==> config.mk <==
export PLATFORM = ihp-sg13g2
export DESIGN_NAME = syn_byte_packer
export DESIGN_NICKNAME = d
export VERILOG_FILES = /design/src/rtl/syn_pkg.sv /design/src/rtl/syn_sync_fifo.sv /design/src/rtl/syn_byte_packer.sv
export SDC_FILE = /design/constraint.sdc
export NUM_CORES = 1
export LEC_CHECK = 0
export ABC_AREA = 1
export BUFFER_PORTS_ARGS = -buffer_cell sg13g2_buf_2
export CAP_MARGIN = 30
export CORE_MARGIN = 25
export CORE_UTILIZATION = 47
export CTS_CLUSTER_SIZE = 5
export DETAILED_ROUTE_END_ITERATION = 16
export HOLD_SLACK_MARGIN = 0.1
export PLACE_DENSITY = 0.7
export SETUP_SLACK_MARGIN = 0.4
export SLEW_MARGIN = 15
export SYNTH_ARGS = -nofsm -noshare
export SYNTH_HDL_FRONTEND = slang
export SYNTH_SLANG_ARGS = --single-unit
==> constraint.sdc <==
create_clock -name clk -period 2.7 [get_ports clk]
set_input_delay 0.675 -clock clk [delete_from_list [all_inputs] [get_ports clk]]
set_output_delay 0.675 -clock clk [all_outputs]
set_load 0.02 [all_outputs]
==> src/rtl/syn_pkg.sv <==
// Shared types and helpers for the synthesis byte packer.
package syn_pkg;

  localparam int C_BYTE_W = 8;

  typedef logic [C_BYTE_W-1:0] byte_t;
  typedef logic [7:0]          lane_cnt_t;

  function automatic int ptr_w(input int depth);
    return (depth > 2) ? $clog2(depth) : 1;
  endfunction

  function automatic int lanes(input int word_w);
    return word_w / C_BYTE_W;
  endfunction

endpackage

==> src/rtl/syn_sync_fifo.sv <==
// First-word-fall-through synchronous FIFO with full/empty/level.
module syn_sync_fifo
  import syn_pkg::*;
#(
  parameter int W = 32,
  parameter int D = 4
) (
  input  logic            clk,
  input  logic            rst_n,
  input  logic            push_i,
  input  logic [W-1:0]    din_i,
  input  logic            pop_i,
  output logic [W-1:0]    dout_o,
  output logic            full_o,
  output logic            empty_o,
  output logic [ptr_w(D):0] level_o
);

  localparam int AW = ptr_w(D);
  localparam logic [AW:0] FULL_CNT = (AW+1)'(D);

  logic [W-1:0]  mem_q [D];
  logic [AW-1:0] wr_q;
  logic [AW-1:0] rd_q;
  logic [AW:0]   cnt_q;
  logic          push_ok;
  logic          pop_ok;

  assign full_o  = (cnt_q == FULL_CNT);
  assign empty_o = (cnt_q == '0);
  assign level_o = cnt_q;
  assign dout_o  = mem_q[rd_q];

  // a full FIFO still accepts a push when the head leaves on the same edge
  assign pop_ok  = pop_i & ~empty_o;
  assign push_ok = push_i & (~full_o | pop_ok);

  always_ff @(posedge clk or negedge rst_n) begin
    if (!rst_n) begin
      for (int i = 0; i < D; i++) mem_q[i] <= '0;
      wr_q  <= '0;
      rd_q  <= '0;
      cnt_q <= '0;
    end else begin
      if (push_ok) begin
        mem_q[wr_q] <= din_i;
        wr_q        <= wr_q + 1'b1;
      end
      if (pop_ok) rd_q <= rd_q + 1'b1;
      unique case ({push_ok, pop_ok})
        2'b10:   cnt_q <= cnt_q + 1'b1;
        2'b01:   cnt_q <= cnt_q - 1'b1;
        default: cnt_q <= cnt_q;
      endcase
    end
  end

endmodule

==> src/rtl/syn_byte_packer.sv <==
// Packs the upstream byte stream into words behind a small FWFT FIFO.
// SYN_PACKER_FLUSH_EN adds partial-word flush and a per-word byte count.
module syn_byte_packer
  import syn_pkg::*;
#(
  parameter int C_WORD_W     = 32,
  parameter int C_FIFO_DEPTH = 4
) (
  input  logic                        clk,
  input  logic                        rst_n,
  input  logic [7:0]                  byte_data,
  input  logic                        byte_vld,
  output logic [C_WORD_W-1:0]         word_data,
  output logic                        word_vld,
  input  logic                        word_rdy,
  output logic [$clog2(C_FIFO_DEPTH):0] fifo_level,
  input  logic                        ovf_clr,
  output logic                        overflow
`ifdef SYN_PACKER_FLUSH_EN
  ,
  input  logic                        flush,
  output logic [$clog2(C_WORD_W/8):0] word_bytes
`endif
);

  localparam int N  = lanes(C_WORD_W);
  localparam int CW = $clog2(N) + 1;
  localparam logic [CW-1:0] N_CNT = CW'(N);
`ifdef SYN_PACKER_FLUSH_EN
  localparam int EW = C_WORD_W + CW;
`else
  localparam int EW = C_WORD_W;
`endif

  logic [CW-1:0]       cnt_q;
  logic [CW-1:0]       cnt_d;
  logic [CW-1:0]       fill;
  byte_t               asm_q [N-1];
  logic [C_WORD_W-1:0] word_d;
  logic [EW-1:0]       din;
  logic [EW-1:0]       dout;
  logic                push;
  logic                pop;
  logic                full;
  logic                empty;
  logic                drop;
  logic                fflush;
  logic                ovf_q;
  logic                ovf_d;

`ifdef SYN_PACKER_FLUSH_EN
  assign fflush = flush;
  assign din    = {fill, word_d};
  assign {word_bytes, word_data} = dout;
`else
  assign fflush    = 1'b0;
  assign din       = word_d;
  assign word_data = dout;
`endif

  assign fill  = cnt_q + CW'(byte_vld);
  assign push  = (fill == N_CNT) | (fflush & (fill != '0));
  assign cnt_d = push ? '0 : fill;
  assign pop   = word_vld & word_rdy;
  assign drop  = push & full & ~pop;
  assign ovf_d = drop | (ovf_q & ~ovf_clr);

  assign word_vld = ~empty;
  assign overflow = ovf_q;

  // lanes at or above the count are stale from older words and read as zero
  always_comb begin
    word_d = '0;
    for (int k = 0; k < N - 1; k++) begin
      if (CW'(k) < cnt_q) word_d[k*C_BYTE_W +: C_BYTE_W] = asm_q[k];
    end
    for (int k = 0; k < N; k++) begin
      if (byte_vld && cnt_q == CW'(k))
        word_d[k*C_BYTE_W +: C_BYTE_W] = byte_data;
    end
  end

  always_ff @(posedge clk or negedge rst_n) begin
    if (!rst_n) begin
      cnt_q <= '0;
      ovf_q <= 1'b0;
      for (int k = 0; k < N - 1; k++) asm_q[k] <= '0;
    end else begin
      cnt_q <= cnt_d;
      ovf_q <= ovf_d;
      for (int k = 0; k < N - 1; k++) begin
        if (byte_vld && cnt_q == CW'(k)) asm_q[k] <= byte_data;
      end
    end
  end

  syn_sync_fifo #(
    .W (EW),
    .D (C_FIFO_DEPTH)
  ) u_fifo (
    .clk     (clk),
    .rst_n   (rst_n),
    .push_i  (push),
    .din_i   (din),
    .pop_i   (pop),
    .dout_o  (dout),
    .full_o  (full),
    .empty_o (empty),
    .level_o (fifo_level)
  );

endmodule

==> ihp-sg13g2_excerpts/config.mk <==
# Some lines of ihp-sg13g2/config.mk
# A value set with ?= is a default, which the design's own settings replace.
export DONT_USE_CELLS += \
sg13g2_lgcp_1 \
sg13g2_sighold \
sg13g2_slgcp_1 \
sg13g2_dfrbp_2
export IO_PLACER_V ?= Metal2
export IO_PLACER_H ?= Metal3
export MIN_ROUTING_LAYER    ?= Metal2
export MAX_ROUTING_LAYER    ?= Metal5
==> ihp-sg13g2_excerpts/tech.lef <==
# Some lines of ihp-sg13g2/lef/sg13g2_tech.lef
LAYER Metal1
  TYPE ROUTING ;
  DIRECTION HORIZONTAL ;
  PITCH 0.42 ;
  WIDTH 0.16 ;
END Metal1
LAYER Metal2
  TYPE ROUTING ;
  DIRECTION VERTICAL ;
  PITCH 0.48 ;
  WIDTH 0.20 ;
END Metal2
LAYER Metal3
  TYPE ROUTING ;
  DIRECTION HORIZONTAL ;
  PITCH 0.42 ;
  WIDTH 0.20 ;
END Metal3
LAYER Metal4
  TYPE ROUTING ;
  DIRECTION VERTICAL ;
  PITCH 0.48 ;
  WIDTH 0.20 ;
END Metal4
LAYER Metal5
  TYPE ROUTING ;
  DIRECTION HORIZONTAL ;
  PITCH 0.42 ;
  WIDTH 0.20 ;
END Metal5
# Some lines of ihp-sg13g2/lef/sg13g2_stdcell.lef
SITE CoreSite
  CLASS CORE ;
  SIZE 0.48 BY 3.78 ;
END CoreSite
==> ihp-sg13g2_excerpts/setRC.tcl <==
# Some lines of ihp-sg13g2/setRC.tcl
# kohm/um and pF/um, for estimates until the routed wires are extracted.
set_layer_rc -layer Metal2 -resistance 2.53519E-03 -capacitance 1.69121E-04
set_layer_rc -layer Metal3 -resistance 1.54329E-03 -capacitance 1.82832E-04
set_layer_rc -layer Metal4 -resistance 6.31424E-04 -capacitance 1.66454E-04
set_layer_rc -layer Metal5 -resistance 6.84051E-04 -capacitance 8.57431E-05
set_wire_rc -signal -resistance 2.07259E-03 -capacitance 1.73072E-04
set_wire_rc -clock -resistance 2.48603E-03 -capacitance 1.44812E-04
==> ihp-sg13g2_excerpts/cells.lib <==
/* Parts of the Liberty data used for synthesis and timing (excerpt, values as in the source).
   Cells: for some kinds of gate, the type with the most instances after synthesis (run 1). It also
   covers part of the worst setup path after synthesis (run 1). Some of that path's arcs have their
   delay table, with only the index points near the path's slews and loads. Further tables are
   examples, with their first few index points only. Everything else is left out. */
/* ihp-sg13g2/lib/sg13g2_stdcell_typ_1p20V_25C.lib */
library (sg13g2_stdcell_typ_1p20V_25C) {
  delay_model : table_lookup;
  capacitive_load_unit (1,pf);
  leakage_power_unit : "1pW";
  time_unit : "1ns";
  voltage_unit : "1V";
  nom_temperature : 25;
  nom_voltage : 1.2;
  operating_conditions (sg13g2_stdcell_typ_1p20V_25C) {
    process : 1;
    temperature : 25;
    voltage : 1.2;
  }
  lu_table_template (TIMING_DELAY_7x7ds1) {
    variable_1 : input_net_transition;
    variable_2 : total_output_net_capacitance;
  }
  power_lut_template (passive_POWER_7x1ds1) {
    variable_1 : input_transition_time;
  }
  cell (sg13g2_a21oi_1) {
    area : 9.072;
    cell_leakage_power : 114.477;
    pin (Y) {
      direction : "output";
      function : "!((A1*A2)+B1)";
      max_capacitance : 0.3;
    }
    pin (A1) {
      direction : "input";
      capacitance : 0.00301392;
    }
    pin (A2) {
      direction : "input";
      capacitance : 0.00304949;
    }
    pin (B1) {
      direction : "input";
      capacitance : 0.00287829;
    }
  }
  cell (sg13g2_buf_8) {
    area : 23.5872;
    pin (X) {
      direction : "output";
      function : "A";
      max_capacitance : 2.4;
      timing () {
        related_pin : "A";
        timing_sense : positive_unate;
        timing_type : combinational;
        cell_fall (TIMING_DELAY_7x7ds1) {
          index_1 ("0.0186, 0.0966, 0.174");
          index_2 ("0.001, 0.1872, 0.312");
          values ( \
            "0.0630408, 0.128584, 0.164302", \
            "0.100198, 0.166951, 0.202729", \
            "0.124937, 0.193854, 0.229647" \
          );
        }
      }
    }
    pin (A) {
      direction : "input";
      capacitance : 0.00856578;
    }
  }
  cell (sg13g2_dfrbpq_1) {
    area : 48.9888;
    cell_leakage_power : 510.516;
    pin (Q) {
      direction : "output";
      function : "IQ";
      max_capacitance : 0.3;
    }
    pin (CLK) {
      direction : "input";
      capacitance : 0.00276968;
      internal_power () {
        rise_power (passive_POWER_7x1ds1) {
          index_1 ("0.0186, 0.0966");
          values ( \
            "0.0110468, 0.0106605" \
          );
        }
      }
    }
    pin (D) {
      direction : "input";
      capacitance : 0.00141962;
    }
    pin (RESET_B) {
      direction : "input";
      capacitance : 0.00508666;
    }
    ff (IQ,IQN) {
      clear : "RESET_B'";
      clocked_on : "CLK";
      next_state : "D";
    }
  }
  cell (sg13g2_nand2_1) {
    area : 7.2576;
    cell_leakage_power : 81.2456;
    pin (Y) {
      direction : "output";
      function : "!(A*B)";
      max_capacitance : 0.3;
    }
    pin (A) {
      direction : "input";
      capacitance : 0.00288593;
    }
    pin (B) {
      direction : "input";
      capacitance : 0.00297812;
    }
  }
  cell (sg13g2_nand3_1) {
    area : 9.072;
    pin (Y) {
      direction : "output";
      function : "!(A*B*C)";
      max_capacitance : 0.3;
      timing () {
        related_pin : "A";
        timing_sense : negative_unate;
        timing_type : combinational;
        cell_fall (TIMING_DELAY_7x7ds1) {
          index_1 ("0.0186, 0.0966");
          index_2 ("0.001, 0.0234");
          values ( \
            "0.0439296, 0.180243", \
            "0.0694206, 0.217081" \
          );
        }
      }
    }
    pin (A) {
      direction : "input";
      capacitance : 0.00287977;
    }
    pin (B) {
      direction : "input";
      capacitance : 0.00300949;
    }
    pin (C) {
      direction : "input";
      capacitance : 0.00297917;
    }
  }
  cell (sg13g2_nor2_2) {
    area : 10.8864;
    pin (Y) {
      direction : "output";
      function : "!(A+B)";
      max_capacitance : 0.3;
      timing () {
        related_pin : "B";
        timing_sense : negative_unate;
        timing_type : combinational;
        cell_rise (TIMING_DELAY_7x7ds1) {
          index_1 ("0.0966, 0.174, 0.3294");
          index_2 ("0.001, 0.0234");
          values ( \
            "0.0515849, 0.133242", \
            "0.062146, 0.161613", \
            "0.0767924, 0.204997" \
          );
        }
      }
    }
    pin (A) {
      direction : "input";
      capacitance : 0.00580332;
    }
    pin (B) {
      direction : "input";
      capacitance : 0.00560432;
    }
  }
  cell (sg13g2_o21ai_1) {
    area : 9.072;
    cell_leakage_power : 126.64;
    pin (Y) {
      direction : "output";
      function : "!((A1+A2)*B1)";
      max_capacitance : 0.3;
      timing () {
        related_pin : "A1";
        timing_sense : negative_unate;
        timing_type : combinational;
        cell_rise (TIMING_DELAY_7x7ds1) {
          index_1 ("0.0186, 0.0966");
          index_2 ("0.001, 0.0234");
          values ( \
            "0.0668415, 0.223627", \
            "0.0953483, 0.256032" \
          );
        }
      }
    }
    pin (A1) {
      direction : "input";
      capacitance : 0.00337155;
    }
    pin (A2) {
      direction : "input";
      capacitance : 0.0033406;
    }
    pin (B1) {
      direction : "input";
      capacitance : 0.00320963;
    }
  }
}
Cells and area after synthesis (run 1), for the excerpt's cell types
{"lib_cell": "nand2_1", "n": 211, "area_um2": 1531.4}
{"lib_cell": "dfrbpq_1", "n": 163, "area_um2": 7985.2}
{"lib_cell": "o21ai_1", "n": 130, "area_um2": 1179.4}
{"lib_cell": "a21oi_1", "n": 66, "area_um2": 598.8}
{"lib_cell": "buf_8", "n": 18, "area_um2": 424.6}
{"lib_cell": "nand3_1", "n": 7, "area_um2": 63.5}
{"lib_cell": "nor2_2", "n": 3, "area_um2": 32.7}
{"lib_cell": "types not in the excerpt (19)", "n": 173, "area_um2": 2030.0}
{"lib_cell": "all cells", "n": 771, "area_um2": 13845.4}

Slew, load and delay along the worst setup path after synthesis (run 1)
OpenSTA, ideal clock, no wires.
{"block": "synth_path_start", "kind": "in2reg", "input_arrival_ns": 0.6750}
{"lib_cell": "nand3_1", "pins": "A -> Y", "edges": "rise -> fall", "input_transition_ns": 0.0000, "output_load_pF": 0.0168, "cell_delay_ns": 0.1319, "t_out_ns": 0.8069}
{"lib_cell": "a21oi_2", "pins": "A2 -> Y", "edges": "fall -> rise", "input_transition_ns": 0.1596, "output_load_pF": 0.0059, "cell_delay_ns": 0.1076, "t_out_ns": 0.9145}
{"lib_cell": "nand3_1", "pins": "A -> Y", "edges": "rise -> fall", "input_transition_ns": 0.0640, "output_load_pF": 0.0189, "cell_delay_ns": 0.1731, "t_out_ns": 1.0876}
{"lib_cell": "nor2_2", "pins": "B -> Y", "edges": "fall -> rise", "input_transition_ns": 0.1784, "output_load_pF": 0.0165, "cell_delay_ns": 0.1319, "t_out_ns": 1.2195}
{"lib_cell": "nand2_2", "pins": "A -> Y", "edges": "rise -> fall", "input_transition_ns": 0.1107, "output_load_pF": 0.0084, "cell_delay_ns": 0.0712, "t_out_ns": 1.2906}
{"lib_cell": "buf_8", "pins": "A -> X", "edges": "fall -> fall", "input_transition_ns": 0.0530, "output_load_pF": 0.0953, "cell_delay_ns": 0.1129, "t_out_ns": 1.4035}
{"lib_cell": "buf_16", "pins": "A -> X", "edges": "fall -> fall", "input_transition_ns": 0.0514, "output_load_pF": 0.0328, "cell_delay_ns": 0.0844, "t_out_ns": 1.4879}
{"lib_cell": "o21ai_1", "pins": "A1 -> Y", "edges": "fall -> rise", "input_transition_ns": 0.0232, "output_load_pF": 0.0014, "cell_delay_ns": 0.0714, "t_out_ns": 1.5593}
{"block": "synth_capture", "t_arrival_ns": 1.5593, "t_required_ns": 2.5680, "path_slack_ns": 1.0087}

==> impl_metrics.ini, run 1 <==
[status]
status = finished with violations
violations = fanout limit

[worst_setup_path]
slowest_stage = dfrbpq_1
critical_path_buf_inv_count = 4
cp.depth = 6
startpoint = u_fifo.rd_q[1]
path_cells = inv_1, buf_2, buf_1, a21oi_1, a22oi_1, buf_2
r2r_start = cnt_q[0]
r2r-end = u_fifo.mem_q[3]
worstSetupPathType = reg -> out
path_max_fanout = 8
crit_family = buffers and inverters
crit_path_start_kind = flip-flop
rr_worst_depth = 9
worstPathRequired_ps = 2030
cp_common_cell = buf_2
cp-end-kind = output port
crit_path_end = word_data[23]
slowest_delay_ps = 260
r2r_setup_slack_ps = 970
worst_ep_arrival_time_ps = 1490

[timing]
setup_viol = 0
setup-tns-final_ps = 0
max_freq_mhz = 462
finClkSkew_ps = 24.7
drv_fanout = 1
worst_slew_pin_slew_ps = 359
slew_violations = 0
rsz0062_at_grt = false
finalCritPeriodShare_pct = 80.2
finalHoldViolations = 0
slew_headroom_pct = 85.7
min_period_ps = 2170

[power]
clkPwrFrac_pct = 26.1
p_seq_share_pct = 49.6
power_per_cell_area_nw_per_um2 = 628
intPower_mw = 7.18
switching_share_pct = 27.1
irDropWorstVdd_mv = 11.0
net-switching-power_mw = 2.67
total_power_mw = 9.85
p_leak_nw = 938
pwr-share-comb_pct = 24.4

[floorplan]
initial_core_util_pct = 47.6
top_level_ports = 50
die_h_um = 222
chipWidth_um = 222
die_area_um2 = 49100
coreArea_um2 = 29100
nWellTaps = 0
rows = 45

[layout]
nNetsFinal = 933
drive_gt1_share_pct = 13.0
syn2layout_area_growth_pct = 13.1
antenna-diode-count = 0
fin_area_um2 = 15700

[grt]
grt_start_max_net_pins = 17
use_metal3_pct = 11.8
grt_pass1_vias = 6189
antenna_found_initial = 0
metal4_usage_pct = 0
grt_pass1_wl_um = 40500
grt_overflow = 0
track_usage_pct = 7.17
grtUsagemetal2_pct = 17.4
busiest_layer = Metal2

[synthesis]
yosys.area_share.simple_pct = 13.3
yosysUniqueCellTypes = 26
synth_mux_area_share_pct = 3.15
synth-compound-area-share_pct = 17.3
synth_area_leader_cell = dfrbpq_1
synth_seq_cells = 163
synthTopCellsByCount = 211 x nand2_1, 163 x dfrbpq_1, 130 x o21ai_1
synth_ff_type = dfrbpq_1
synth_xor_area_share_pct = 0.734
synth_cells = 771
synthTopCellsByArea = dfrbpq_1 58%, nand2_1 11%, o21ai_1 8.5%
synthMostInstantiatedCell = nand2_1
synth_top_area_share_pct = 57.7
ys_warn_count = 1
synth_comb_area_leader = compound AO/OA/AOI/OAI gates
synth_area_per_cell_um2 = 18.0
syn-num-nets = 784
seq_area_frac_synth_pct = 57.7
synth_area_um2 = 13800

[placed_design]
gp_congestion = 0.486
numPortBuffers = 49
dp.final_hpwl_um = 18600
place_area_um2 = 14100

[clock_tree]
path_clk_slew_ps = 30
cts_root_buf = buf_8
cts_made_buffers = 49
htree_levels = 5
clk_path_buf_depth = 3
insertion_delay_ps = 380
tritoncts = done
cts_setup_buffers = 0
cts.sinks = 163

[detailed_routing]
vias_per_cell = 6.44
drt-total-wl_um = 25800
drt-initial-drc-count = 259
antenna_left = 0
wire_per_inst_um = 28.0
vias = 5930
drc = 0
dr.pass1.iters = 4

[job]
max-cap-violations = 0

[worst_hold_path]
min_path_type = reg -> reg
==> metal layers <==
| layer | vias up | routed length (µm) |
|---|---|---|
| Metal2 | 2761 | 13400 |
| Metal5 | - | 0 |
| Metal3 | 90 | 11800 |
| Metal4 | 0 | 515 |
| Metal1 | 3079 | - |
==> flip-flops by register name, indices dropped and copies added, names as in the netlist <==
signal,count
asm_q,24
u_fifo.wr_q,2
u_fifo.rd_q,2
u_fifo.level_o,3
overflow,1
cnt_q,3
u_fifo.mem_q,128
==> placed cells by master (no fill, tap or decap), drive strengths merged <==
| master | synthesis | routed |
|---|---|---|
| nor2b | 1 | 1 |
| inv | 18 | 21 |
| buf | 63 | 210 |
| nor4 | 1 | 1 |
| xor2 | 1 | 1 |
| nand2b | 3 | 3 |
| o21ai | 130 | 130 |
| a22oi | 56 | 56 |
| xnor2 | 6 | 6 |
| a21oi | 67 | 67 |
| nand4 | 1 | 1 |
| nand3 | 7 | 7 |
| nand3b | 1 | 1 |
| nand2 | 215 | 215 |
| mux2 | 24 | 24 |
| nor2 | 12 | 12 |
| nor3 | 2 | 2 |
| dfrbpq | 163 | 163 |
==> power groups by stage <==
stage	clock (mW)	combinational, mW	sequential, mW
after floorplan	0	1.68	4.80
after global placement	0	2.35	4.88
after detailed placement	0	2.38	4.90
after CTS	2.57	2.42	4.88
after global routing	2.69	2.69	4.94
final	2.56	2.40	4.88
==> kinds of logic (layout without fill, tap and decap cells) <==
family,after synthesis,in the layout
flops,163,163
mux,24,24
xor+xnor,7,7
simple gates,243,243
buf+inv,81,231
compound gates,253,253
==> through the flow <==
step	cells	hold slack [ps]	util, %	setup WS [ps]
2_1_floorplan	771	260	-	1010
3_3_place_gp	869	274	48.6	575
3_5_place_dp	869	275	48.6	522
4_1_cts	921	283	53.9	415
5_1_grt	921	294	53.9	424
6_report	921	280	53.9	533
==> what timing repair did <==
item	in CTS	in global routing
hold buffers	0	0
gates resized for setup	5	4
setup endpoints to repair	4	11
==> worst min-delay path by stage <==
stage	endpoint	depth (start not counted)	from	slack (ps)
4_1_cts	u_fifo.wr_q[0]	1	u_fifo.wr_q[0]	280
3_3_place_gp	u_fifo.wr_q[0]	1	u_fifo.wr_q[0]	270
3_5_place_dp	u_fifo.wr_q[0]	1	u_fifo.wr_q[0]	270
6_report	u_fifo.wr_q[0]	1	u_fifo.wr_q[0]	280
5_1_grt	u_fifo.wr_q[0]	1	u_fifo.wr_q[0]	290
2_1_floorplan	u_fifo.wr_q[0]	1	u_fifo.wr_q[0]	260
==> final cells by class <==
| class | instances | area (µm²) |
|---|---|---|
| flip-flops and latches | 163 | 7990 |
| inverters | 18 | 102 |
| clock inverters | 3 | 16.3 |
| clock buffers | 49 | 1500 |
| fillers | 1571 | 13400 |
| repair buffers | 161 | 1280 |
| multi-input cells | 527 | 4780 |
Note: power is estimated with default switching activity, not from simulation.
==> inputs of run 2 (changes only) <==
Settings changed: ABC_AREA 1 to 0, PLACE_DENSITY 0.7 to 0.72.
Clock period 2.7 ns to 1.9 ns, I/O delays scaled along.
==> impl_metrics.ini, run 2 <==
[worst_setup_path]
rr_worst_depth = 7
r2r_start = cnt_q[1]
worst_ep_arrival_time_ps = 1110
startpoint = u_fifo.rd_q[0]
worstPathRequired_ps = 1420
path_max_fanout = 8
worstSetupPathType = reg -> out
r2r_setup_slack_ps = 430
r2r-end = u_fifo.mem_q[42]
crit_path_start_kind = flip-flop
crit_path_end = word_data[11]
cp-end-kind = output port

[detailed_routing]
dr_wl_metal4_um = 562
wire_per_inst_um = 32.6
drt-total-wl_um = 25000
wl_metal2_um = 13600
vias = 5335
dr_wl_metal3_um = 10900
antenna_left = 0
vias_per_cell = 6.95
drt-initial-drc-count = 319
drc = 0
dr.pass1.iters = 4

[timing]
slew_headroom_pct = 87.8
holdWs_ps = 280
finClkSkew_ps = 10.1
drv_fanout = 1
slew_violations = 0
worst_slew_pin_slew_ps = 306
setup-tns-final_ps = 0
min_period_ps = 1580
max_freq_mhz = 632
setup_viol = 0
finalCritPeriodShare_pct = 83.3
rsz0062_at_grt = true
finalHoldViolations = 0

[synthesis]
syn-num-nets = 630
seq_area_frac_synth_pct = 57.3
synth_area_per_cell_um2 = 22.6
ys_warn_count = 1
synthMostInstantiatedCell = dfrbpq_1
synthTopCellsByArea = dfrbpq_1 57%, mux4_1 8.7%, o21ai_1 7.5%
synth_area_um2 = 13900
yosysUniqueCellTypes = 32
synthTopCellsByCount = 163 x dfrbpq_1, 127 x nand2_1, 116 x o21ai_1
synth_cells = 617
synth_top_area_share_pct = 57.3
synth_seq_cells = 163
synth_area_leader_cell = dfrbpq_1
synth_ff_type = dfrbpq_1

[power]
power_per_cell_area_nw_per_um2 = 918
p_leak_nw = 948
p_seq_share_pct = 48.2
net-switching-power_mw = 3.51
irDropWorstVdd_mv = 30.4
clkPwrFrac_pct = 24.5
switching_share_pct = 23.7
intPower_mw = 11.3
pwr-share-comb_pct = 27.3

[floorplan]
die_area_um2 = 49400
coreArea_um2 = 29100
nWellTaps = 0
initial_core_util_pct = 47.8
chipWidth_um = 222
top_level_ports = 50
die_h_um = 222
rows = 45

[grt]
grt_pass1_wl_um = 39100
busiest_layer = Metal2
metal4_usage_pct = 0.0993
track_usage_pct = 6.92
grt_overflow = 0
grt_start_max_net_pins = 17
use_metal3_pct = 10.7
antenna_found_initial = 0
grtUsagemetal2_pct = 17.6
grt_pass1_vias = 5615

[placed_design]
numPortBuffers = 49
gp_congestion = 0.500
dp.final_hpwl_um = 18100

[clock_tree]
cts.sinks = 163
clk_path_buf_depth = 3
htree_levels = 5
path_clk_slew_ps = 20
cts_root_buf = buf_8
cts_made_buffers = 49
insertion_delay_ps = 370
cts_hold_buffers = 0
tritoncts = done

[layout]
layout_commonest_cell = dfrbpq_1
antenna-diode-count = 0
final_cell_mix = 161 x dfrbpq_1, 127 x nand2_1, 116 x o21ai_1
nNetsFinal = 780
top_register = u_fifo.mem_q
syn2layout_area_growth_pct = 15.6
reg.largest.list = u_fifo.mem_q: 128 flops, asm_q: 24 flops
final_util_pct = 55.3
largest_reg_flops = 128
drive_gt1_share_pct = 18.8
n_fill_cell = 1461

[status]
status = finished with violations
violations = fanout limit

[worst_hold_path]
min_path_type = reg -> reg

[job]
max-cap-violations = 0
[run 2: cell types whose count changed in the layout (fill, tap and decap cells not counted), moves of 8 or more]
cell     delta
buf_1      -31
a22oi_1    -39
mux2_1     +25
buf_8      +16
nor2_1      -8
nand2_1    -84
o21ai_1    -14
a21oi_1    -64
mux4_1     +32
[run 2: area by class of cell]
type | instances | area, µm² | area share, %
Clock buffer | 49 | 1500 | 9.33
Multi-Input combinational cell | 391 | 4850 | 30.1
Timing Repair Buffer | 152 | 1710 | 10.6
Sequential cell | 163 | 7990 | 49.6
Inverter | 10 | 54.4 | 0.338
Clock inverter | 3 | 16.3 | 0.101
[run 2: kinds of logic after synthesis]
kind of cell | share of synthesized area (%)
AOI/OAI and AO/OA | 9.31
xor gates and xnor gates | 0.833
buffers and inverters | 8.00
DFF | 57.3
muxes | 15.1
and+or+nand+nor | 9.48
[run 2: through the flow]
| stage | instances | instance area (µm²) | power (mW) | setup slack (ps) |
|---|---|---|---|---|
| 2_1_floorplan | 617 | 13900 | 9.77 | 496 |
| 3_3_place_gp | 702 | 14100 | 10.6 | 243 |
| 3_5_place_dp | 702 | 14100 | 10.7 | 223 |
| 4_1_cts | 761 | 16000 | 14.8 | 302 |
| 5_1_grt | 768 | 16100 | 15.4 | 264 |
| 6_report | 768 | 16100 | 14.8 | 318 |
[run 2: timing repair]
item	in CTS	in global routing
gates resized for setup	36	7
setup buffers	7	7
pin swaps	0	4
endpoints found under the setup margin	32	57
[run 2: worst min-delay path by stage]
stage	start	to	slack, ps	depth (start not counted)
global placement	u_fifo.mem_q[66]	u_fifo.mem_q[66]	270	2
floorplan	u_fifo.mem_q[89]	u_fifo.mem_q[89]	260	2
global route	ovf_clr	overflow	290	3
CTS	u_fifo.mem_q[120]	u_fifo.mem_q[120]	280	2
finish	u_fifo.mem_q[120]	u_fifo.mem_q[120]	280	2
detailed placement	u_fifo.mem_q[120]	u_fifo.mem_q[120]	280	2
[run 2: worst max-delay path, stage by stage, from the launching register on]
cell	delay (ps)
dfrbpq_2	200
buf_8	90
buf_16	90
mux4_1	260
buf_8	100
[run 2: metal layers]
layer,vias up,part of all wire [%]
Metal3,99,43
Metal2,2599,54
Metal1,2632,-
Metal4,5,2.2
Metal5,-,0.12
[run 2: power groups by stage]
stage	Clock (mW)	Combinational (mW)	Sequential, mW
final	3.62	4.05	7.13
after global routing	3.81	4.36	7.23
after CTS	3.64	3.99	7.12
after detailed placement	0	3.54	7.15
after global placement	0	3.47	7.09
after floorplan	0	2.84	6.93
